This run uses the ASAP7 PDK with modified .lib files. The gates' delay, capacitance and power values were changed, so the results differ from those of the original ASAP7. The other PDK files (.lef, .gds, wire RC) are unchanged.

File: src/rtl/bnn_psum_threshold.sv
// Accumulates per-lane psums over a window of passes, then binarises each lane against its threshold; act_out 1 clk after last beat.
// psum_ready drops while the result waits in EMIT for act_ready; THRESH_INVERT_EN adds a per-lane compare-invert bit.
module bnn_psum_threshold #(
   parameter int LANES      = 4,
   parameter int PSUM_WIDTH = 4,
   parameter int ACC_WIDTH  = 12,
   parameter int PASS_W     = 8,
   localparam int LW        = (LANES > 1) ? $clog2(LANES) : 1
) (
   input  logic                        clk,
   input  logic                        rst,
   input  logic                        cfg_we,
   input  logic [LW-1:0]               cfg_lane,
   input  logic [ACC_WIDTH-1:0]        cfg_thresh,
   input  logic                        cfg_invert,
   input  logic [PASS_W-1:0]           cfg_passes,
   input  logic                        psum_valid,
   output logic                        psum_ready,
   input  logic [LANES*PSUM_WIDTH-1:0] psum_in,
   output logic                        act_valid,
   input  logic                        act_ready,
   output logic [LANES-1:0]            act_out,
   output logic                        busy,
   output logic                        ovf
);

   typedef enum logic [1:0] {IDLE, ACC, EMIT} state_t;

   state_t                state, state_nxt;
   logic [ACC_WIDTH-1:0]  acc     [LANES];
   logic [ACC_WIDTH-1:0]  acc_nxt [LANES];
   logic [ACC_WIDTH-1:0]  thresh  [LANES];
   logic [PASS_W-1:0]     pass_cnt;
   logic [PASS_W-1:0]     passes;
   logic                  accept;
   logic                  last;
   logic                  cfg_ok;
   logic                  ovf_hit;
   logic [LANES-1:0]      cmp;
   logic [ACC_WIDTH:0]    sum;
   logic [ACC_WIDTH:0]    lane_ext;

`ifdef THRESH_INVERT_EN
   logic [LANES-1:0]      inv;
`else
   logic                  unused_cfg_invert;
   assign unused_cfg_invert = cfg_invert;
`endif

   assign psum_ready = rst & (state != EMIT);
   assign act_valid  = (state == EMIT);
   assign busy       = (state != IDLE);
   assign accept     = psum_valid & psum_ready;
   assign last       = (pass_cnt == passes - PASS_W'(1));
   // A config write racing a beat would change the window it belongs to, so it is dropped.
   assign cfg_ok     = cfg_we & (state == IDLE) & ~accept;

   always_comb begin
      acc_nxt  = acc;
      ovf_hit  = 1'b0;
      cmp      = '0;
      sum      = '0;
      lane_ext = '0;
      for (int i = 0; i < LANES; i++) begin
         lane_ext = (ACC_WIDTH+1)'(psum_in[i*PSUM_WIDTH +: PSUM_WIDTH]);
         sum      = ((state == IDLE) ? '0 : {1'b0, acc[i]}) + lane_ext;
         if (sum[ACC_WIDTH]) begin
            acc_nxt[i] = '1;
            ovf_hit    = 1'b1;
         end else begin
            acc_nxt[i] = sum[ACC_WIDTH-1:0];
         end
`ifdef THRESH_INVERT_EN
         cmp[i] = inv[i] ? (acc_nxt[i] < thresh[i]) : (acc_nxt[i] >= thresh[i]);
`else
         cmp[i] = (acc_nxt[i] >= thresh[i]);
`endif
      end
   end

   always_comb begin
      state_nxt = state;
      case (state)
         IDLE:    if (accept) state_nxt = last ? EMIT : ACC;
         ACC:     if (accept && last) state_nxt = EMIT;
         EMIT:    if (act_ready) state_nxt = IDLE;
         default: state_nxt = IDLE;
      endcase
   end

   always_ff @(posedge clk or negedge rst) begin
      if (!rst) begin
         state    <= IDLE;
         pass_cnt <= '0;
         passes   <= PASS_W'(1);
         ovf      <= 1'b0;
         act_out  <= '0;
         for (int i = 0; i < LANES; i++) begin
            acc[i]    <= '0;
            thresh[i] <= '0;
         end
`ifdef THRESH_INVERT_EN
         inv      <= '0;
`endif
      end else begin
         state <= state_nxt;
         if (accept) begin
            for (int i = 0; i < LANES; i++) acc[i] <= acc_nxt[i];
            if (ovf_hit) ovf <= 1'b1;
            if (last) act_out <= cmp;
         end
         if (act_valid && act_ready) pass_cnt <= '0;
         else if (accept)            pass_cnt <= pass_cnt + PASS_W'(1);
         if (cfg_ok) begin
            passes <= (cfg_passes == '0) ? PASS_W'(1) : cfg_passes;
            if (int'(cfg_lane) < LANES) begin
               thresh[cfg_lane] <= cfg_thresh;
`ifdef THRESH_INVERT_EN
               inv[cfg_lane]    <= cfg_invert;
`endif
            end
         end
      end
   end

endmodule

File: config.mk
export PLATFORM = asap7
export DESIGN_NAME = bnn_psum_threshold
export DESIGN_NICKNAME = d
export VERILOG_FILES = /design/src/rtl/bnn_psum_threshold.sv
export SDC_FILE = /design/constraint.sdc
export NUM_CORES = 1
export LEC_CHECK = 0
export ABC_AREA = 1
export BUFFER_PORTS_ARGS = -buffer_cell BUFx2_ASAP7_75t_R
export CAP_MARGIN = 20
export CORE_UTILIZATION = 57
export CORNER = WC
export CTS_CLUSTER_DIAMETER = 40
export CTS_CLUSTER_SIZE = 40
export DETAILED_ROUTE_END_ITERATION = 16
export GPL_TIMING_DRIVEN = 0
export PLACE_DENSITY_LB_ADDON = 0.25
export SYNTH_ARGS = -nofsm -noshare
export SYNTH_HDL_FRONTEND = slang
export SYNTH_SLANG_ARGS = --single-unit
export WC_NLDM_LIB_FILES = /design/modified/asap7sc7p5t_AO_RVT_SS_nldm_211120.lib /design/modified/asap7sc7p5t_INVBUF_RVT_SS_nldm_220122.lib /design/modified/asap7sc7p5t_OA_RVT_SS_nldm_211120.lib /design/modified/asap7sc7p5t_SIMPLE_RVT_SS_nldm_211120.lib /design/modified/asap7sc7p5t_SEQ_RVT_SS_nldm_220123.lib
File: constraint.sdc
# times in ps, capacitances in fF
create_clock -name clk -period 900 [get_ports clk]
set_input_delay 90 -clock clk [delete_from_list [all_inputs] [get_ports clk]]
set_output_delay 90 -clock clk [all_outputs]
set_load 1 [all_outputs]
File: asap7_excerpts/config.mk
# Some lines of asap7/config.mk
# The design's config.mk overrides what is set with ?=.
export DONT_USE_CELLS          = *x1p*_ASAP7* *xp*_ASAP7*
export DONT_USE_CELLS          += SDF* ICG*
export MIN_ROUTING_LAYER       ?= M2
export MIN_CLK_ROUTING_LAYER   ?= M4
export MAX_ROUTING_LAYER       ?= M7
File: asap7_excerpts/tech.lef
# Some lines of asap7/lef/asap7_tech_1x_201209.lef
LAYER M2
  TYPE ROUTING ;
  DIRECTION HORIZONTAL ;
  WIDTH 0.018 ;
  PITCH 0.045 0.036 ;
END M2
LAYER M3
  TYPE ROUTING ;
  DIRECTION VERTICAL ;
  PITCH 0.036 ;
  WIDTH 0.018 ;
END M3
LAYER M4
  TYPE ROUTING ;
  DIRECTION HORIZONTAL ;
  PITCH 0.048 ;
  WIDTH 0.024 ;
END M4
LAYER M5
  TYPE ROUTING ;
  DIRECTION VERTICAL ;
  PITCH 0.048 ;
  WIDTH 0.024 ;
END M5
LAYER M6
  TYPE ROUTING ;
  DIRECTION HORIZONTAL ;
  PITCH 0.064 ;
  WIDTH 0.032 ;
END M6
LAYER M7
  TYPE ROUTING ;
  DIRECTION VERTICAL ;
  PITCH 0.064 ;
  WIDTH 0.032 ;
  TYPE ROUTING ;
  DIRECTION VERTICAL ;
END M7
# Some lines of asap7/lef/asap7sc7p5t_28_R_1x_220121a.lef
SITE asap7sc7p5t
  CLASS CORE ;
  SIZE 0.054 BY 0.270 ;
END asap7sc7p5t
File: asap7_excerpts/setRC.tcl
# Some lines of asap7/setRC.tcl
# kohm/um and fF/um, for estimates until the routed wires are extracted.
set_layer_rc -layer M2 -resistance 4.62311E-02 -capacitance 1.84542E-01
set_layer_rc -layer M3 -resistance 3.63251E-02 -capacitance 1.53955E-01
set_layer_rc -layer M4 -resistance 2.03083E-02 -capacitance 1.89434E-01
set_layer_rc -layer M5 -resistance 1.93005E-02 -capacitance 1.71593E-01
set_layer_rc -layer M6 -resistance 1.18619E-02 -capacitance 1.76146E-01
set_layer_rc -layer M7 -resistance 1.25311E-02 -capacitance 1.47030E-01
set_wire_rc -signal -resistance 3.23151E-02 -capacitance 1.73323E-01
set_wire_rc -clock -resistance 5.13971E-02 -capacitance 1.44549E-01
File: asap7_excerpts/modified/cells.lib
/* modified .lib: these are not the original PDK's values */
/* An excerpt, not the whole library; the values are the modified ones that the flow read. It holds,
   for a selection of cell families, the type with the most instances after synthesis (run 1). It
   also covers part of the worst setup path after layout (run 1). Delay tables are given for some
   arcs of that path, cut to the rows and columns near its slews and loads. Where several tables fit
   an arc's edges, the slowest sets its delay; tables that set no delay on this path are left out.
   The other tables are samples, cut to their first index points. Units and nominal conditions, the
   same in each file, are given once. Other cells, attributes and tables are omitted. */
/* /design/modified/asap7sc7p5t_AO_RVT_SS_nldm_211120.lib (modified) */
library (asap7sc7p5t_AO_RVT_SS_nldm_211120) {
  delay_model : table_lookup;
  capacitive_load_unit (1,ff);
  leakage_power_unit : "1pW";
  time_unit : "1ps";
  voltage_unit : "1V";
  input_threshold_pct_fall : 50;
  input_threshold_pct_rise : 50;
  nom_voltage : 0.63;
  output_threshold_pct_fall : 50;
  output_threshold_pct_rise : 50;
  slew_lower_threshold_pct_fall : 10;
  slew_lower_threshold_pct_rise : 10;
  slew_upper_threshold_pct_fall : 90;
  slew_upper_threshold_pct_rise : 90;
  lu_table_template (delay_template_7x7_x1) {
    variable_1 : input_net_transition;
    variable_2 : total_output_net_capacitance;
  }
  power_lut_template (power_template_7x7_x1) {
    variable_1 : input_transition_time;
    variable_2 : total_output_net_capacitance;
  }
  cell (AOI21x1_ASAP7_75t_R) {
    area : 0.11664;
    leakage_power () {
      value : 1664.07;
    }
    pin (Y) {
      direction : output;
      function : "(!A1 * !B) + (!A2 * !B)";
      timing () {
        related_pin : "A2";
        timing_sense : negative_unate;
        timing_type : combinational;
        cell_fall (delay_template_7x7_x1) {
          index_1 ("5, 10, 20, 40, 80, 160");
          index_2 ("1.44, 2.88, 5.76");
          values ( \
            "15.6867, 22.7771, 36.8769", \
            "17.2134, 24.3356, 38.4303", \
            "20.1966, 27.341, 41.4764", \
            "25.2459, 33.2112, 47.4388", \
            "32.9589, 42.5291, 58.8927", \
            "43.63, 56.3335, 76.7862" \
          );
        }
      }
      internal_power () {
        related_pin : "B";
        when : "(!A1 * !A2)";
        rise_power (power_template_7x7_x1) {
          index_1 ("5, 10, 20");
          index_2 ("0.36, 0.72");
          values ( \
            "0.188613, 0.190922", \
            "0.185362, 0.186587", \
            "0.181611, 0.182817" \
          );
        }
      }
    }
    pin (A1) {
      direction : input;
      capacitance : 0.967683;
    }
    pin (A2) {
      direction : input;
      capacitance : 0.832231;
    }
    pin (B) {
      direction : input;
      capacitance : 1.00237;
    }
  }
}
/* /design/modified/asap7sc7p5t_INVBUF_RVT_SS_nldm_220122.lib (modified) */
library (asap7sc7p5t_INVBUF_RVT_SS_nldm_211120) {
  lu_table_template (delay_template_7x7_x1) {
    variable_1 : input_net_transition;
    variable_2 : total_output_net_capacitance;
  }
  cell (BUFx2_ASAP7_75t_R) {
    area : 0.0729;
    leakage_power () {
      value : 886.373;
    }
    pin (Y) {
      direction : output;
      function : "A";
    }
    pin (A) {
      direction : input;
      capacitance : 0.63819;
    }
  }
  cell (BUFx3_ASAP7_75t_R) {
    area : 0.08748;
    pin (Y) {
      direction : output;
      function : "A";
      timing () {
        related_pin : "A";
        timing_sense : positive_unate;
        timing_type : combinational;
        cell_rise (delay_template_7x7_x1) {
          index_1 ("40, 80");
          index_2 ("2.88, 5.76, 11.52");
          values ( \
            "41.0119, 48.2764, 62.0536", \
            "51.7567, 59.2132, 73.0956" \
          );
        }
      }
    }
    pin (A) {
      direction : input;
      capacitance : 0.740511;
    }
  }
  cell (INVx1_ASAP7_75t_R) {
    area : 0.04374;
    leakage_power () {
      value : 403.08;
    }
    pin (Y) {
      direction : output;
      function : "!A";
    }
    pin (A) {
      direction : input;
      capacitance : 0.723457;
    }
  }
  cell (INVx4_ASAP7_75t_R) {
    area : 0.08748;
    pin (Y) {
      direction : output;
      function : "!A";
      timing () {
        related_pin : "A";
        timing_sense : negative_unate;
        timing_type : combinational;
        cell_rise (delay_template_7x7_x1) {
          index_1 ("40, 80, 160");
          index_2 ("2.88, 5.76, 11.52");
          values ( \
            "22.0966, 29.9673, 41.767", \
            "29.1528, 40.1988, 56.6165", \
            "38.1188, 53.1661, 76.1334" \
          );
        }
      }
    }
    pin (A) {
      direction : input;
      capacitance : 2.71367;
    }
  }
}
/* /design/modified/asap7sc7p5t_OA_RVT_SS_nldm_211120.lib (modified) */
library (asap7sc7p5t_OA_RVT_SS_nldm_211120) {
  lu_table_template (delay_template_7x7_x1) {
    variable_1 : input_net_transition;
    variable_2 : total_output_net_capacitance;
  }
  cell (OA21x2_ASAP7_75t_R) {
    area : 0.10206;
    leakage_power () {
      value : 2171.24;
    }
    pin (Y) {
      direction : output;
      function : "(A1 * B) + (A2 * B)";
    }
    pin (A1) {
      direction : input;
      capacitance : 0.528395;
    }
    pin (A2) {
      direction : input;
      capacitance : 0.559212;
    }
    pin (B) {
      direction : input;
      capacitance : 0.547556;
    }
  }
  cell (OAI21x1_ASAP7_75t_R) {
    area : 0.11664;
    pin (Y) {
      direction : output;
      function : "(!A1 * !A2) + (!B)";
      timing () {
        related_pin : "B";
        timing_sense : negative_unate;
        timing_type : combinational;
        when : "(!A1 * A2)";
        cell_fall (delay_template_7x7_x1) {
          index_1 ("20, 40");
          index_2 ("2.88, 5.76, 11.52");
          values ( \
            "33.2823, 49.5041, 81.7898", \
            "42.135, 58.4685, 90.4627" \
          );
        }
      }
    }
    pin (A1) {
      direction : input;
      capacitance : 1.05909;
    }
    pin (A2) {
      direction : input;
      capacitance : 0.900598;
    }
    pin (B) {
      direction : input;
      capacitance : 1.20259;
    }
  }
}
/* /design/modified/asap7sc7p5t_SIMPLE_RVT_SS_nldm_211120.lib (modified) */
library (asap7sc7p5t_SIMPLE_RVT_SS_nldm_211120) {
  lu_table_template (delay_template_7x7_x1) {
    variable_1 : input_net_transition;
    variable_2 : total_output_net_capacitance;
  }
  power_lut_template (power_template_7x7_x1) {
    variable_1 : input_transition_time;
    variable_2 : total_output_net_capacitance;
  }
  cell (AND2x2_ASAP7_75t_R) {
    area : 0.08748;
    leakage_power () {
      value : 2032.61;
    }
    pin (Y) {
      direction : output;
      function : "(A * B)";
      timing () {
        related_pin : "A";
        timing_sense : positive_unate;
        timing_type : combinational;
        cell_rise (delay_template_7x7_x1) {
          index_1 ("5, 10, 20");
          index_2 ("1.44, 2.88");
          values ( \
            "44.1973, 53.0593", \
            "46.4245, 55.2822", \
            "50.5161, 59.3461" \
          );
        }
      }
    }
    pin (A) {
      direction : input;
      capacitance : 0.371422;
    }
    pin (B) {
      direction : input;
      capacitance : 0.407022;
    }
  }
  cell (FAx1_ASAP7_75t_R) {
    area : 0.20412;
    leakage_power () {
      value : 2184.29;
    }
    pin (CON) {
      direction : output;
      function : "(!A * !B) + (!A * !CI) + (!B * !CI)";
      timing () {
        related_pin : "CI";
        timing_sense : negative_unate;
        timing_type : combinational;
        when : "(!A * B)";
        cell_rise (delay_template_7x7_x1) {
          index_1 ("20, 40, 80");
          index_2 ("0.72, 1.44, 2.88");
          values ( \
            "40.9765, 53.1668, 77.0468", \
            "48.8435, 60.8518, 84.9743", \
            "62.7188, 76.9821, 100.847" \
          );
        }
      }
    }
    pin (SN) {
      direction : output;
      function : "(A * B * !CI) + (A * !B * CI) + (!A * B * CI) + (!A * !B * !CI)";
    }
    pin (A) {
      direction : input;
      capacitance : 2.06815;
    }
    pin (B) {
      direction : input;
      capacitance : 2.26292;
    }
    pin (CI) {
      direction : input;
      capacitance : 1.7172;
    }
  }
  cell (NAND2x1_ASAP7_75t_R) {
    area : 0.08748;
    leakage_power () {
      value : 887.313;
    }
    pin (Y) {
      direction : output;
      function : "(!A) + (!B)";
    }
    pin (A) {
      direction : input;
      capacitance : 0.786164;
    }
    pin (B) {
      direction : input;
      capacitance : 0.785777;
    }
  }
  cell (NAND2x2_ASAP7_75t_R) {
    area : 0.1458;
    pin (Y) {
      direction : output;
      function : "(!A) + (!B)";
      timing () {
        related_pin : "A";
        timing_sense : negative_unate;
        timing_type : combinational;
        cell_rise (delay_template_7x7_x1) {
          index_1 ("40, 80, 160");
          index_2 ("5.76, 11.52");
          values ( \
            "56.3286, 81.2698", \
            "75.2145, 101.149", \
            "102.316, 137.702" \
          );
        }
      }
    }
    pin (A) {
      direction : input;
      capacitance : 1.52254;
    }
    pin (B) {
      direction : input;
      capacitance : 1.62431;
    }
  }
  cell (NOR2x1_ASAP7_75t_R) {
    area : 0.08748;
    leakage_power () {
      value : 1230.8;
    }
    pin (Y) {
      direction : output;
      function : "(!A * !B)";
      internal_power () {
        related_pin : "B";
        rise_power (power_template_7x7_x1) {
          index_1 ("5, 10");
          index_2 ("0.72, 1.44");
          values ( \
            "0.121763, 0.123535", \
            "0.118498, 0.120624" \
          );
        }
      }
    }
    pin (A) {
      direction : input;
      capacitance : 0.846185;
    }
    pin (B) {
      direction : input;
      capacitance : 0.860089;
    }
  }
  cell (NOR3x2_ASAP7_75t_R) {
    area : 0.2916;
    pin (Y) {
      direction : output;
      function : "(!A * !B * !C)";
      timing () {
        related_pin : "B";
        timing_sense : negative_unate;
        timing_type : combinational;
        cell_fall (delay_template_7x7_x1) {
          index_1 ("40, 80, 160, 320");
          index_2 ("2.88, 5.76, 11.52");
          values ( \
            "40.2299, 50.0306, 68.5998", \
            "55.0672, 67.8584, 88.5018", \
            "76.5794, 93.7574, 122.128", \
            "108.761, 132.387, 171.073" \
          );
        }
      }
    }
    pin (A) {
      direction : input;
      capacitance : 2.2531;
    }
    pin (B) {
      direction : input;
      capacitance : 2.19311;
    }
    pin (C) {
      direction : input;
      capacitance : 2.01619;
    }
  }
  cell (OR3x1_ASAP7_75t_R) {
    area : 0.08748;
    leakage_power () {
      value : 648.94;
    }
    pin (Y) {
      direction : output;
      function : "(A) + (B) + (C)";
      timing () {
        related_pin : "A";
        timing_sense : positive_unate;
        timing_type : combinational;
        cell_rise (delay_template_7x7_x1) {
          index_1 ("5, 10, 20");
          index_2 ("0.72, 1.44, 2.88");
          values ( \
            "18.8658, 23.6451, 32.8034", \
            "20.5761, 25.379, 34.5804", \
            "23.9869, 28.7643, 37.8611" \
          );
        }
      }
    }
    pin (A) {
      direction : input;
      capacitance : 0.604097;
    }
    pin (B) {
      direction : input;
      capacitance : 0.561993;
    }
    pin (C) {
      direction : input;
      capacitance : 0.562566;
    }
  }
  cell (TIEHIx1_ASAP7_75t_R) {
    area : 0.04374;
    leakage_power () {
      value : 0.530404;
    }
    pin (H) {
      direction : output;
      function : "1";
    }
  }
  cell (XOR2x2_ASAP7_75t_R) {
    area : 0.16038;
    leakage_power () {
      value : 1876.17;
    }
    pin (Y) {
      direction : output;
      function : "(A * !B) + (!A * B)";
      timing () {
        related_pin : "A";
        timing_sense : positive_unate;
        timing_type : combinational;
        when : "!B";
        cell_rise (delay_template_7x7_x1) {
          index_1 ("5, 10");
          index_2 ("1.44, 2.88");
          values ( \
            "32.3966, 38.3846", \
            "33.8251, 39.8003" \
          );
        }
      }
    }
    pin (A) {
      direction : input;
      capacitance : 0.872673;
    }
    pin (B) {
      direction : input;
      capacitance : 0.928191;
    }
  }
}
/* /design/modified/asap7sc7p5t_SEQ_RVT_SS_nldm_220123.lib (modified) */
library (asap7sc7p5t_SEQ_RVT_SS_nldm_220123) {
  lu_table_template (delay_template_7x7) {
    variable_1 : input_net_transition;
    variable_2 : total_output_net_capacitance;
  }
  power_lut_template (passive_power_template_7x1) {
    variable_1 : input_transition_time;
  }
  cell (DFFASRHQNx1_ASAP7_75t_R) {
    area : 0.37908;
    leakage_power () {
      value : 2722.99;
    }
    pin (QN) {
      direction : output;
      function : "IQN";
      timing () {
        related_pin : "CLK";
        timing_sense : non_unate;
        timing_type : rising_edge;
        cell_rise (delay_template_7x7) {
          index_1 ("20, 40");
          index_2 ("1.44, 2.88");
          values ( \
            "128.34, 147.751", \
            "138.307, 157.715" \
          );
        }
      }
    }
    pin (CLK) {
      direction : input;
      capacitance : 0.368885;
      internal_power () {
        when : "(!D * !RESETN * !SETN * !QN)";
        rise_power (passive_power_template_7x1) {
          index_1 ("5, 10");
          values ( \
            "0.165569, 0.164343" \
          );
        }
      }
    }
    pin (D) {
      direction : input;
      capacitance : 0.448639;
    }
    pin (RESETN) {
      direction : input;
      capacitance : 0.598421;
    }
    pin (SETN) {
      direction : input;
      capacitance : 0.872448;
    }
    ff (IQN,IQNN) {
      clear : "!SETN";
      clocked_on : "CLK";
      next_state : "!D";
      preset : "!RESETN";
    }
  }
}
(results with the modified .lib)
== Yosys cells after proc, flatten, opt, wreduce, memory -nomap -nowiden ==
Index checks and enable logic that the tools add are counted.

* Register bits: 119
* Bits in latches: 0
* Bits in writable memories: 0
* Bits in read-only memories: 0
* Input port bits: 44
* Output and inout bits: 8
* Logic and storage cells: 71
* Memories kept: 0

* $add $sub $neg: 6
* $mul: 0
* Divide/modulo/power cells: 0
* Magnitude comparators: 6
* Equality and inequality tests: 7
* Shift operators: 0
* Multiplexer cells: 23
* Bitwise logic cells: 6
* Reductions and logical operators: 10

{| class="wikitable"
|+ Operators with widths
! kind !! count
|-
| 2-to-1 mux 12 bit || 9
|-
| adder 12 x 4 -> 13 bit || 4
|-
| bitwise mux 48 bit || 1
|-
| >= comparator 12 bit || 4
|-
| demux 12 bit (select 2 bit) || 1
|-
| 2-to-1 mux 8 bit || 3
|-
| adder 8 x 1 -> 8 bit (second input constant) || 1
|-
| equality test 8 bit || 1
|-
| zero test 8 bit || 1
|-
| 2-to-1 mux 2 bit || 4
|-
| subtractor 8 x 1 -> 8 bit (second input constant) || 1
|-
| != test 2 bit (second input constant) || 3
|-
| one-hot mux 2 bit (3 select lines) || 1
|-
| AND 1 bit || 4
|-
| 2-to-1 mux 1 bit || 4
|-
| AND reduction 2 bit || 2
|-
| nonzero test 2 bit || 2
|-
| >= comparator 3 bit (second input constant) || 1
|-
| logical AND 1 bit || 3
|-
| < comparator 3 x 1 -> 1 bit (second input constant) || 1
|-
| NOT 2 -> 3 bit || 1
|-
| AND reduction 3 bit || 1
|-
| equality test 2 x 1 -> 1 bit (second input constant) || 1
|-
| equality test 2 bit (second input constant) || 1
|-
| other kinds (3) || 3
|}

== Longest topological paths before layout ==
Gate-level depths: netlist (run 1).

* Depth after elaboration: 8
* Gate-level depth with buffers: 19
* Depth with buffers taken out: 17

== Least setup slack after synthesis (run 1) ==
No wires, ideal clock.

* Kind: flip-flop to flip-flop
* From: register state[0]
* To: register act_out[0]
* Setup time: 55.6 ps
* Arrival time: 962.1 ps
* Data required time: 844.4 ps
* Setup slack: -117.7 ps
* Cell stages (with the launch flop): 19
* Path buffers: 2
* Period minus slack after synthesis: 1017.7 ps
* Cells stage by stage: DFFASRHQNx1 NAND2x2 INVx3 BUFx3 BUFx2 NOR2x1 FAx1 INVx1 AOI21x1 NOR3x2 INVx4 NOR2x2 OAI21x1 INVx2 AOI21x1 NAND2x1 NOR2x1 OAI21x1 AOI21x1

* Cells in the longest elaborated chain, start to end: 5
* Elaborated cells on any way between the ends: 9
* Classes of those cells: add/sub (1); order compare (1); eq/ne (1); mux (2); bitwise (2); reduce/logical (2)

{| class="wikitable"
|+ Ends and longest elaborated chain
! item !! line !! text
|-
| start, declared || 29 || <nowiki>state_t state, state_nxt;</nowiki>
|-
| start signal, assigned || 106 || <nowiki>state <= state_nxt;</nowiki>
|-
| zero test 2 bit || 66 || <nowiki>sum = ((state == IDLE) ? '0 : {1'b0, acc[i]}) + lane_ext;</nowiki>
|-
| 2-to-1 mux 12 bit || 66 ||
|-
| adder 12 x 4 -> 13 bit || 66 ||
|-
| 2-to-1 mux 12 bit || 67 || <nowiki>if (sum[ACC_WIDTH]) begin</nowiki>
|-
| >= comparator 12 bit || 76 || <nowiki>cmp[i] = (acc_nxt[i] >= thresh[i]);</nowiki>
|-
| end signal, assigned || 110 || <nowiki>if (last) act_out <= cmp;</nowiki>
|-
| end, declared || 22 || <nowiki>output logic [LANES-1:0] act_out,</nowiki>
|}

Parallel ways exist; a longest one is shown, timed or not.
A chain may end at the register's enable or synchronous reset.

== Worst setup path after layout (run 1) ==
* From: register state[0]
* To: register act_out[2]

The elaborated chain is that of the path after synthesis.

== The excerpt's cells in the synthesized netlist (run 1) ==
{| class="wikitable"
|+ Instances and area
! cell type !! count !! total area (um2)
|-
| INVx1 || 166 || 7.261
|-
| NOR2x1 || 138 || 12.072
|-
| AOI21x1 || 127 || 14.813
|-
| NAND2x1 || 123 || 10.760
|-
| DFFASRHQNx1 || 119 || 45.111
|-
| OA21x2 || 63 || 6.430
|-
| XOR2x2 || 53 || 8.500
|-
| OAI21x1 || 42 || 4.899
|-
| OR3x1 || 39 || 3.412
|-
| BUFx2 || 20 || 1.458
|-
| AND2x2 || 19 || 1.662
|-
| BUFx3 || 8 || 0.700
|-
| FAx1 || 4 || 0.816
|-
| NAND2x2 || 4 || 0.583
|-
| NOR3x2 || 2 || 0.583
|-
| INVx4 || 2 || 0.175
|-
| TIEHIx1 || 1 || 0.044
|-
| other types (18) || 167 || 18.764
|-
| total || 1097 || 138.043
|}

== Slew, load and delay along the final worst setup path (run 1) ==
With extracted wires. A load is pins plus wire; the timer also models wire resistance, so a delay can differ from the table's value at that load.

* Kind: flip-flop to flip-flop
* Clock arrival at the launching flip-flop: 148.8 ps

{| class="wikitable"
|+ Arc by arc
! cell type !! arc !! edges !! wire delay to the input (ps) !! input slew (ps) !! load (fF) !! cell delay (ps) !! arrival at the output (ps)
|-
| DFFASRHQNx1 || CLK -> QN || rise -> rise || 0.0 || 23.9 || 2.00 || 137.7 || 286.5
|-
| BUFx3 || A -> Y || rise -> rise || 0.2 || 72.2 || 3.74 || 51.7 || 338.5
|-
| BUFx12f || A -> Y || rise -> rise || 0.4 || 28.5 || 5.10 || 31.1 || 369.9
|-
| AOI21x1 || A2 -> Y || rise -> fall || 1.1 || 15.2 || 1.71 || 20.1 || 391.1
|-
| NAND2x1 || B -> Y || fall -> rise || 0.2 || 38.0 || 1.30 || 36.8 || 428.2
|-
| INVx1 || A -> Y || rise -> fall || 0.1 || 40.6 || 2.59 || 34.8 || 463.1
|-
| FAx1 || CI -> CON || fall -> rise || 0.3 || 40.2 || 1.54 || 62.6 || 526.0
|-
| INVx1 || A -> Y || rise -> fall || 0.1 || 100.0 || 1.86 || 44.6 || 570.7
|-
| NAND2x1 || A -> Y || fall -> rise || 0.2 || 49.5 || 1.74 || 50.1 || 621.0
|-
| AOI21x1 || A2 -> Y || rise -> fall || 0.1 || 56.6 || 2.45 || 34.4 || 655.6
|-
| NAND2x2 || A -> Y || fall -> rise || 0.2 || 44.1 || 5.90 || 58.5 || 714.3
|-
| NOR3x2 || B -> Y || rise -> fall || 1.0 || 87.1 || 4.57 || 64.5 || 779.8
|-
| INVx4 || A -> Y || fall -> rise || 0.6 || 63.9 || 3.68 || 28.9 || 809.3
|-
| OAI21x1 || B -> Y || rise -> fall || 0.2 || 35.3 || 3.18 || 41.6 || 851.1
|-
| NAND2x1 || B -> Y || fall -> rise || 0.4 || 59.2 || 1.78 || 49.4 || 900.9
|-
| NAND2x1 || A -> Y || rise -> fall || 0.1 || 75.0 || 1.02 || 33.3 || 934.4
|-
| NOR2x1 || A -> Y || fall -> rise || 0.1 || 30.4 || 1.11 || 30.2 || 964.7
|-
| NAND3x1 || B -> Y || rise -> fall || 0.1 || 32.4 || 1.13 || 27.2 || 992.0
|-
| AOI21x1 || A1 -> Y || fall -> rise || 0.1 || 39.8 || 0.54 || 22.3 || 1014.4
|}

* Arrival time: 1014.4 ps
* Data required time: 998.5 ps
* Setup slack: -15.9 ps

(results with the modified .lib)
==> summary.md, run 1 <==
| Metric | Value |
|---|---|
| PwrDens | `4420 mW/mm^2` |
| R2R Path End | `act_out[2]$_DFFE_PN0P_` |
| Die extent in x | `17.6 um` |
| Switching share of total power | `50.4%` |
| Root buffer cell | `BUFx4` |
| Tmin final | `916 ps` |
| Most frequent cells in the layout | `INVx1, BUFx2, NOR2x1, AOI21x1, NAND2x1` |
| Flip-flop and latch area | `45.1 um^2` |
| Wirelength, routed | `3.01 mm` |
| XOR/XNOR Fraction of Synth Area | `roughly 6.9%` |
| WL M4 | `385 um` |
| IO Count | `52` |
| Area share of and/or/nand/nor cells after synthesis | `between 20% and 30%` |
| RSZ-0062 raised after global routing | `yes` |
| M2 wire length | `1.03 mm` |
| Die ar. | `308 um^2` |
| Worst-margin pin slew | `153 ps` |
| Overflow after GRT | `0` |
| R2R setup slack | `-16 ps` |
| WL per Instance | `roughly 2.0 um` |
| GR peak layer | `M2` |
| Clock-pin slew of the registers on the worst-case setup and hold paths | `25 ps` |
| First-pass GRT wire length | `4.72 mm` |
| Failing checks | `setup timing` |
| M4 usage | `2.73%` |
| Fin. max-slew vios | `0` |
| Max cap viols | `0` |
| Final Power | `between 0.7 and 0.8 mW` |
| Adder-cell share of the synthesized area | `less than 1%` |
| CTS buffer count | `17` |
| Crit path from | `state[0]$_DFFE_PN0P_` |
| GR Util All Layers | `12.2%` |
| H-tree depth | `4` |
| Yosys top cell area share | `32.7%` |
| Final setup vio count | `2` |
| Ys flop type | `DFFASRHQNx1` |
| Dpl hpwl | `2.22 mm` |
| Crit. End Element | `register` |
| P_leak | `approximately 1200 nW` |
| Synthesis-to-layout area growth | `18.0%` |
| Netlist cell types | `35` |
| Clk sinks | `between 100 and 150` |
| Final hold violation count | `0` |
| Initial Utilization | `57.9%` |
| Yosys reg bits | `119` |
| Final worst path period share | `102%` |
| Vias in the first global route | `9339` |
| Largest family of logic cells by synthesized area | `simple AND/OR/NAND/NOR gates` |
| Sequential power share | `27.1%` |
| Port Buffers | `50` |
| Final nets | `between 1000 and 1500` |
| Final setup margin | `-15.9 ps` |
| Worst Reg2Reg Path Length in Cells | `18` |
| M3 Wirelength | `1.54 mm` |
| FF-to-FF Start | `state[0]$_DFFE_PN0P_` |
| M2 track demand over resource | `a little under 30%` |
| Max clock buf depth | `2` |
| Worst setup path class | `reg -> reg` |
| M3 usage | `around a quarter` |
| Compound-Gate Fraction of Synth Area | `between 20% and 30%` |
| Largest net degree at the start of global routing | `50` |
| Critical Path RT | `999 ps` |
| CTS tree | `built` |
| Critical Path Fanout Max | `4` |
| Async SR Flop Fraction | `100%` |
| N_diodes | `0` |
| Pint | `around 0.36 mW` |
| Synth Cell Area | `138 um^2` |
| Number of nets with antenna violations after routing | `0` |
| Worst min-delay path class | `in -> reg` |
| Clock network power share | `15.3%` |
| Status | `finished, violations left` |
| Combinational power share | `about 58%` |
| Tightest slew margin relative to the limit | `52.2%` |
| Post-Synthesis Cells | `1097` |
| Drt first pass iters | `4` |
| Yosys warns | `1` |
| CORE AREA | `approximately 240 um^2` |
| GP Congestion | `0.601` |
| Fillers | `around 1300` |
| Share of layout cells above drive strength 1 | `27.6%` |
| Worst hold margin | `between 2 and 2.5 ps` |
| Top cells by area, synth | `DFFASRHQNx1, AOI21x1, NOR2x1` |
| Max VDD drop | `1.61 mV` |
| Syn Area/Cell | `0.126 um^2` |
| Clock Latency Late Sink | `152 ps` |
| Commonest non-fill, non-tap cell in the layout | `INVx1` |
| Vias per cell | `6.84` |
| CP endpoint | `act_out[2]$_DFFE_PN0P_` |
| Max Freq | `between 1000 and 1500 MHz` |
| DR DRC count | `0` |
| CP arrival | `1014 ps` |
| Area of the multi-input gates | `82.7 um^2` |
| FP Rows | `57` |
| Seq/Total Area, Yosys | `32.7%` |
| Cell taking the most area after synthesis | `DFFASRHQNx1` |
| 1st-iter DRT viols | `170` |
| P_sw | `approximately 0.36 mW` |
| Die height | `17.6 um` |
| Clock skew | `12.2 ps` |
| DR vias | `10200` |
| Startpoint Class | `register` |
[how the worst min path moves through the flow]
stage,from,to,slack [ps],cells after the start
global route,cfg_passes[3],passes[3]$_DFFE_PN0P_,0.1,4
detailed placement,rst,acc[17]$_DFFE_PN0P_,85,1
floorplan,rst,passes[0]$_DFFE_PN1P_,28,0
CTS,cfg_passes[3],passes[3]$_DFFE_PN0P_,3,4
global placement,acc[3]$_DFFE_PN0P_,acc[3]$_DFFE_PN0P_,125,1
finish,cfg_passes[6],passes[6]$_DFFE_PN0P_,2,4
[layer usage]
layer	vias to the layer above	share of wire [%]
M1	3916	-
M2	5556	34
M6	0	0
M7	-	0
M5	0	1.4
M3	632	51
M4	53	13
[power by group through the flow]
stage / Sequential [mW] / Clock, mW / Combinational (mW)
2_1_floorplan: 0.190 / 0 / 0.331
3_3_place_gp: 0.197 / 0 / 0.378
3_5_place_dp: 0.197 / 0 / 0.383
4_1_cts: 0.194 / 0.111 / 0.405
5_1_grt: 0.199 / 0.115 / 0.437
6_report: 0.195 / 0.110 / 0.415
[cells in the mapped netlist (all sizes together) (7+ instances only)]
cell       instances
INV              173
NOR2             140
AOI21            127
NAND2            127
DFFASRHQN        119
AO21              67
OA21              63
XOR2              53
OAI21             42
OR3               39
BUF               33
NAND3             22
AND2              19
AND3              19
OR2               16
AOI211             7
NOR3               7
[what timing repair did]
| item | in CTS | in global routing |
|---|---|---|
| hold endpoints to repair | 145 | 0 |
| endpoints found under the setup margin | 16 | 14 |
| pin swaps | 25 | 34 |
| gates resized for setup | 16 | 8 |
| hold buffers | 22 | 0 |
| setup buffers | 33 | 18 |
[logic make-up (layout without fill, tap and decap cells)]
logic type               Yosys count  count (layout)
AO/OA/AOI/OAI                    313             313
XOR/XNOR                          59              59
adder cells (fa/ha/maj)            6               6
buffers and inverters            206             363
flip-flops                       119             119
other                              1             119
AND/OR/NAND/NOR                  393             393
[registers in the layout, indices dropped and copies added, names as in the netlist]
register / cells
acc: 48
act_out: 4
ovf: 1
pass_cnt: 8
passes: 8
state: 2
thresh: 48
[critical path: stages (launching register included)]
cell and delay (ps):
DFFASRHQNx1 138, BUFx3 52, BUFx12f 31, AOI21x1 20
NAND2x1 37, INVx1 35, FAx1 63, INVx1 45
NAND2x1 50, AOI21x1 34, NAND2x2 59, NOR3x2 65
INVx4 29, OAI21x1 42, NAND2x1 49, NAND2x1 33
NOR2x1 30, NAND3x1 27, AOI21x1 22
[cell type report]
type,count,area share [%]
tie,119,3.19
clock inverter,2,0.0895
clock buffer,29,2.93
buffer,33,2.27
multi-input combinational,771,50.7
sequential,119,27.7
timing repair buffer,126,6.26
inverter,173,4.79
tap,114,2.04
[metrics by stage]
step           setup TNS (ps)  instances  utilization, %  area, um^2  setup slack (ps)
2_1_floorplan           -81.7       1215               -         143             -53.4
6_report                -31.5       1486            68.3         163             -15.9
4_1_cts                 -20.3       1468            67.6         161             -14.0
5_1_grt                  -139       1486            68.3         163             -54.7
3_3_place_gp           -15438       1379            63.0         150              -198
3_5_place_dp            -1168       1382            63.5         151              -198
(Power assumes the default switching activity.)
==> run 2: changes to the inputs <==
BUFFER_PORTS_ARGS = -buffer_cell BUFx3_ASAP7_75t_R   (was -buffer_cell BUFx2_ASAP7_75t_R)
(results with the modified .lib)
==> run 2 against run 1 <==
- the run now ends clean
- register-to-register slack gained 19 ps
- largest cell class unchanged
- setup slack gained 19 ps
- worst hold slack gained 4.0 ps
==> summary.md, run 2 (same netlist as run 1, synthesis figures left out) <==
| Metric | Value |
|---|---|
| Clk sinks | `119 (unchanged)` |
| H-tree depth | `4 (unchanged)` |
| Synthesis-to-layout area growth | `18.0% (about the same)` |
| Crit. End Element | `register` |
| Final hold violation count | `0 (unchanged)` |
| Max cap viols | `0 (unchanged)` |
| First-pass GRT wire length | `4.73 mm (+0.13%)` |
| GR Util All Layers | `12.3% (+0.031 points)` |
| DR vias | `10300 (+1.0%)` |
| Overflow after GRT | `0 (unchanged)` |
| P_leak | `1200 nW (+0.55%)` |
| Die ar. | `308 um^2 (unchanged)` |
| Die extent in x | `17.6 um (unchanged)` |
| Max Freq | `1110 MHz (+2.1%)` |
| WL per Instance | `2.05 um (+1.2%)` |
| Worst-margin pin slew | `190 ps (+36.9 ps)` |
| CORE AREA | `239 um^2 (unchanged)` |
| Tmin final | `897 ps (-18.7 ps)` |
| Final setup vio count | `0 (-2)` |
| Root buffer cell | `BUFx4` |
| Initial Utilization | `57.9% (unchanged)` |
| Share of layout cells above drive strength 1 | `27.0% (-0.58 points)` |
| Worst min-delay path class | `in -> reg` |
| Vias per cell | `6.93 (+1.3%)` |
| Largest net degree at the start of global routing | `50 (unchanged)` |
| Startpoint Class | `register` |
| Number of nets with antenna violations after routing | `0 (unchanged)` |
| Clock skew | `11.9 ps (-0.284 ps)` |
| Drt first pass iters | `4 (unchanged)` |
| Final worst path period share | `99.7% (-2.1 points)` |
| RSZ-0062 raised after global routing | `yes` |
| Final setup margin | `2.81 ps (+18.7 ps)` |
| Port Buffers | `50 (unchanged)` |
| Critical Path Fanout Max | `6 (+2)` |
| Tightest slew margin relative to the limit | `40.7% (-12 points)` |
| CTS tree | `built` |
| Max clock buf depth | `2 (unchanged)` |
| Fin. max-slew vios | `0 (unchanged)` |
| DP Area | `152 um^2 (+0.38%)` |
| DR DRC count | `0 (unchanged)` |
| 1st-iter DRT viols | `171 (+0.59%)` |
| Final nets | `1403 (-0.36%)` |
| Max VDD drop | `1.67 mV (+3.5%)` |
| IO Count | `52 (unchanged)` |
| Critical Path RT | `1000 ps (about the same)` |
| GP Congestion | `0.600 (-0.25%)` |
| PwrDens | `4420 mW/mm^2 (-0.12%)` |
| Biggest regs | `acc: 48 flops, thresh: 48 flops` |
| Worst setup path class | `reg -> reg` |
| Die height | `17.6 um (unchanged)` |
| FP Rows | `57 (unchanged)` |
| CP arrival | `997 ps (-18 ps)` |
| Dpl hpwl | `2.23 mm (+0.48%)` |
| Wirelength, routed | `3.03 mm (+0.97%)` |
| Cell area after layout | `163 um^2 (about the same)` |
| Most frequent cells in the layout | `INVx1, NOR2x1, AOI21x1, NAND2x1` |
| Clock-pin slew of the registers on the worst-case setup and hold paths | `25 ps (about the same)` |
| CTS buffer count | `17 (unchanged)` |
| Place WS | `-201 ps (-3.35 ps)` |
| Commonest non-fill, non-tap cell in the layout | `INVx1` |
| Status | `complete, no violations` |
| N_diodes | `0 (unchanged)` |
| Clock Latency Late Sink | `153 ps (+2 ps)` |
| Vias in the first global route | `9391 (+0.56%)` |
==> run 2: changes by cell type in the layout (fill, tap and decap cells not counted), sizes merged <==
| cell | before | now |
|---|---|---|
| BUF | 188 | 176 |
| INV | 175 | 183 |
==> run 2: cell type report <==
class | instances | area, um^2
sequential | 119 | 45.1
timing repair buffer | 122 | 10.6
buffer | 32 | 3.44
inverter | 173 | 7.81
tie | 119 | 5.21
clock inverter | 10 | 0.729
clock buffer | 22 | 4.21
multi-input combinational | 771 | 82.5
tap | 114 | 3.32
fill | 1258 | 75.7
==> run 2: worst paths after layout <==
kind                                 startpoint                     end  slack [ps]  cells past startpoint
hold reg to reg              acc[3]$_DFFE_PN0P_      acc[3]$_DFFE_PN0P_         129                      1
hold / removal                       psum_in[4]     acc[24]$_DFFE_PN0P_           6                      4
setup reg to reg           state[1]$_DFFE_PN0P_  act_out[0]$_DFFE_PN0P_           3                     18
max in group asynchronous                   rst      acc[1]$_DFFE_PN0P_         775                      4
min in group asynchronous                   rst     acc[16]$_DFFE_PN0P_          23                      4
setup / recovery           state[1]$_DFFE_PN0P_  act_out[0]$_DFFE_PN0P_           3                     18
==> run 2: power breakdown <==
part           leakage, nW  internal [mW]  total, mW  switching (mW)
Combinational          960          0.149      0.412           0.262
Clock                 46.6         0.0577      0.112          0.0541
Sequential             192          0.145      0.195          0.0503
==> run 2: critical path, cell delays in order, from the launching register on <==
cell         delay (ps)
DFFASRHQNx1         140
BUFx12               63
NAND2x2              40
INVx4                36
OR3x1                60
INVx2                25
FAx1                 37
INVx1                47
AOI21x1              46
NOR3x2               60
BUFx3                50
AOI21x1              17
OAI21x1              49
INVx2                27
AOI21x1              25
NAND2x1              26
NOR2x1               32
OAI21x1              34
AOI21x1              23
==> run 2: routing by layer <==
layer | track usage [%] | vias up | wire length [um]
M1 | - | 3905 | -
M2 | 28.5 | 5682 | 1050
M3 | 25.9 | 619 | 1550
M4 | 3.05 | 57 | 375
M5 | 2.19 | 0 | 58
M6 | 0 | 0 | 0
M7 | 0 | - | 0
==> run 2: repair_timing <==
item                       CTS  global route
hold endpoints to repair    83             0
resized for setup           12             7
hold buffers                24             0
setup endpoints to repair   16             5
setup buffers               27            19
pin swaps                   22            28
==> run 2: metrics by stage <==
stage / total power [mW] / setup TNS (ps) / utilization, % / hold slack [ps] / instances
after global routing: 0.749 / -69.2 / 68.3 / 5.42 / 1482
after global placement: 0.576 / -2389 / 63.4 / 125 / 1379
final: 0.719 / 0 / 68.3 / 6.49 / 1482
after detailed placement: 0.583 / -1118 / 63.7 / 96.9 / 1381
after CTS: 0.707 / 0 / 67.5 / 10.9 / 1463
after floorplan: 0.521 / -81.7 / - / 28.3 / 1215
==> run 3: changes to the inputs <==
RECOVER_POWER = 100   (was default)
(results with the modified .lib)
==> run 3 against run 2 <==
- the run now ends with slew limit unresolved
- critical path type unchanged
- highest routed layer unchanged
- maximum frequency is 0.17% lower
- via count is 0.37% higher
- worst hold slack better by 0.68 ps
- global-route usage stayed put
==> summary.md, run 3 (same netlist as run 1, synthesis figures left out) <==
| Metric | Value |
|---|---|
| Combinational power share | `57.2% (about the same)` |
| Worst Reg2Reg Path Length in Cells | `18 (unchanged)` |
| Critical path buffers and inverters | `6 (unchanged)` |
| DR DRC count | `0 (unchanged)` |
| Startpoint Class | `register` |
| CP arrival | `998 ps (about the same)` |
| Most frequent cells in the layout | `INVx1, NOR2x1, AOI21x1, NAND2x1` |
| Largest net degree at the start of global routing | `50 (unchanged)` |
| Critical Path Fanout Max | `6 (unchanged)` |
| Die extent in x | `17.6 um (unchanged)` |
| Pint | `0.350 mW (-0.34%)` |
| Max Freq | `1110 MHz (-0.17%)` |
| Vias in the first global route | `9391 (unchanged)` |
| Clock Latency Late Sink | `152 ps (about the same)` |
| Max VDD drop | `1.66 mV (-0.80%)` |
| Overflow after GRT | `0 (unchanged)` |
| Max cap viols | `0 (unchanged)` |
| Clock network power share | `15.6% (about the same)` |
| WL per Instance | `2.06 um (+0.40%)` |
| Worst-margin pin slew | `335 ps (+145 ps)` |
| Vias per cell | `6.95 (+0.37%)` |
| CTS buffer count | `17 (unchanged)` |
| Wirelength, routed | `3.05 mm (+0.40%)` |
| Final setup margin | `1.31 ps (-1.50 ps)` |
| Final Power | `0.718 mW (-0.22%)` |
| Sequential power share | `27.2% (about the same)` |
| 1st-iter DRT viols | `151 (-12%)` |
| R2R Path End | `act_out[0]$_DFFE_PN0P_` |
| Slowest CP cell | `DFFASRHQNx1` |
| Max clock buf depth | `2 (unchanged)` |
| Status | `finished, violations left` |
| P_leak | `1190 nW (-0.97%)` |
| Place WS | `-201 ps (unchanged)` |
| Flip-flop and latch area | `45.1 um^2 (unchanged)` |
| Tightest slew margin relative to the limit | `-4.55% (-45 points)` |
| Commonest non-fill, non-tap cell in the layout | `INVx1` |
| Final nets | `1403 (unchanged)` |
| PwrDens | `4430 mW/mm^2 (+0.31%)` |
| Share of layout cells above drive strength 1 | `27.0% (unchanged)` |
| FP Rows | `57 (unchanged)` |
| GR Util All Layers | `12.3% (unchanged)` |
| Worst setup path class | `reg -> reg` |
| CTS tree | `built` |
| P_sw | `0.366 mW (about the same)` |
| Critical Path Most Common Cell | `AOI21x1` |
| Dpl hpwl | `2.23 mm (unchanged)` |
| Number of nets with antenna violations after routing | `0 (unchanged)` |
| Final setup vio count | `0 (unchanged)` |
| First-pass GRT wire length | `4.73 mm (unchanged)` |
| Crit. End Element | `register` |
| Die height | `17.6 um (unchanged)` |
| R2R setup slack | `1 ps (about the same)` |
| CORE AREA | `239 um^2 (unchanged)` |
| Hold Path Stages | `4 (unchanged)` |
| DR vias | `10300 (+0.37%)` |
| Switching share of total power | `51.0% (+0.061 points)` |
| Worst-path cell chain | `BUFx12 -> NAND2x2 -> INVx4 -> OR3x1 -> INVx2 -> FAx1 -> INVx1 -> AOI21x1 -> NOR3x2 -> BUFx3 -> AOI21x1 -> OAI21x1 -> INVx2 -> AOI21x1 -> NAND2x1 -> NOR2x1 -> OAI21x1 -> AOI21x1` |
| Top delay family on crit path | `buffers and inverters` |
| Root buffer cell | `BUFx4` |
| N_diodes | `0 (unchanged)` |
| Failing checks | `slew limit` |
| Placed cell count | `1381 (unchanged)` |
| Worst Hold Launch | `psum_in[4]` |
| Area of the multi-input gates | `82.5 um^2 (unchanged)` |
| Clock skew | `10.9 ps (-1.00 ps)` |
| Die ar. | `308 um^2 (unchanged)` |
| Clk sinks | `119 (unchanged)` |
| Critical Path RT | `1000 ps (about the same)` |
| Worst min-delay path class | `in -> reg` |
| Final hold violation count | `0 (unchanged)` |
| Layout Cells excl Fill | `1482 (unchanged)` |
| Drt first pass iters | `3 (-1)` |
| Port Buffers | `50 (unchanged)` |
| Fillers | `1268 (+0.79%)` |
| Clock-pin slew of the registers on the worst-case setup and hold paths | `24 ps (about the same)` |
| Final worst path period share | `99.9% (+0.17 points)` |
| Biggest regs | `acc: 48 flops, thresh: 48 flops` |
| H-tree depth | `4 (unchanged)` |
| Synthesis-to-layout area growth | `17.4%` |
| Fin. max-slew vios | `50 (+50)` |
| Initial Utilization | `57.9% (unchanged)` |
| GP Congestion | `0.600 (unchanged)` |
| Tmin final | `899 ps (+1.50 ps)` |
| IO Count | `52 (unchanged)` |
| FF-to-FF Start | `state[1]$_DFFE_PN0P_` |
| RSZ-0062 raised after global routing | `yes` |
| Slowest stage delay, CP | `140 ps (about the same)` |
| Worst min-delay path endpoint | `acc[24]$_DFFE_PN0P_` |
[run 3: layout make-up]
class                      instances  area share [%]
clock buffer                      22            2.60
inverter                         173            4.82
clock inverter                    10           0.450
timing repair buffer             122            5.99
tap                              114            2.05
multi-input combinational        771            50.9
tie                              119            3.21
buffer                            32            2.12
sequential                       119            27.8
[run 3: timing repair]
action,CTS,global route
resized for setup,12,7
endpoints found under the hold margin,83,0
endpoints found under the setup margin,16,5
hold buffers,24,0
pin swaps,22,28
setup buffers,27,19
[run 3: metal layers]
layer / vias to the layer above / routed length, um / track usage (%)
M3: 665 / 1560 / 25.9
M5: 0 / 53 / 2.19
M7: - / 0 / 0
M6: 0 / 0 / 0
M4: 58 / 383 / 3.05
M2: 5673 / 1050 / 28.5
M1: 3905 / - / -
[run 3: through the flow]
| stage | hold WS [ps] | TNS (ps) | util, % | area (um^2) |
|---|---|---|---|---|
| floorplan | 28.3 | -81.7 | - | 143 |
| global placement | 125 | -2389 | 63.4 | 151 |
| detailed placement | 96.9 | -1118 | 63.7 | 152 |
| CTS | 10.9 | 0 | 67.5 | 161 |
| global route | 5.42 | -89.3 | 67.9 | 162 |
| finish | 7.16 | 0 | 67.9 | 162 |
[run 3: worst reg2reg max path, delay by kind of cell, from the launching register on]
family,cells,stage delay (ps)
simple gates,5,224
fa+ha+maj,1,37
compound gates,6,196
buf+inv,6,253
flops,1,140
[run 3: worst max-delay path by stage]
stage | to | startpoint | cells past startpoint | slack [ps]
2_1_floorplan | act_out[0]$_DFFE_PN0P_ | state[0]$_DFFE_PN0P_ | 17 | -53
5_1_grt | act_out[2]$_DFFE_PN0P_ | state[1]$_DFFE_PN0P_ | 18 | -25
4_1_cts | act_out[0]$_DFFE_PN0P_ | state[1]$_DFFE_PN0P_ | 18 | 1
3_3_place_gp | act_out[0]$_DFFE_PN0P_ | state[0]$_DFFE_PN0P_ | 18 | -197
3_5_place_dp | act_out[0]$_DFFE_PN0P_ | state[0]$_DFFE_PN0P_ | 18 | -201
6_report | act_out[0]$_DFFE_PN0P_ | state[1]$_DFFE_PN0P_ | 18 | 1
[run 3: power by group through the flow]
stage / logic (mW) / clock network, mW / registers (mW)
6_report: 0.411 / 0.112 / 0.195
5_1_grt: 0.433 / 0.117 / 0.199
4_1_cts: 0.400 / 0.112 / 0.195
3_5_place_dp: 0.385 / 0 / 0.198
3_3_place_gp: 0.379 / 0 / 0.197
2_1_floorplan: 0.331 / 0 / 0.190
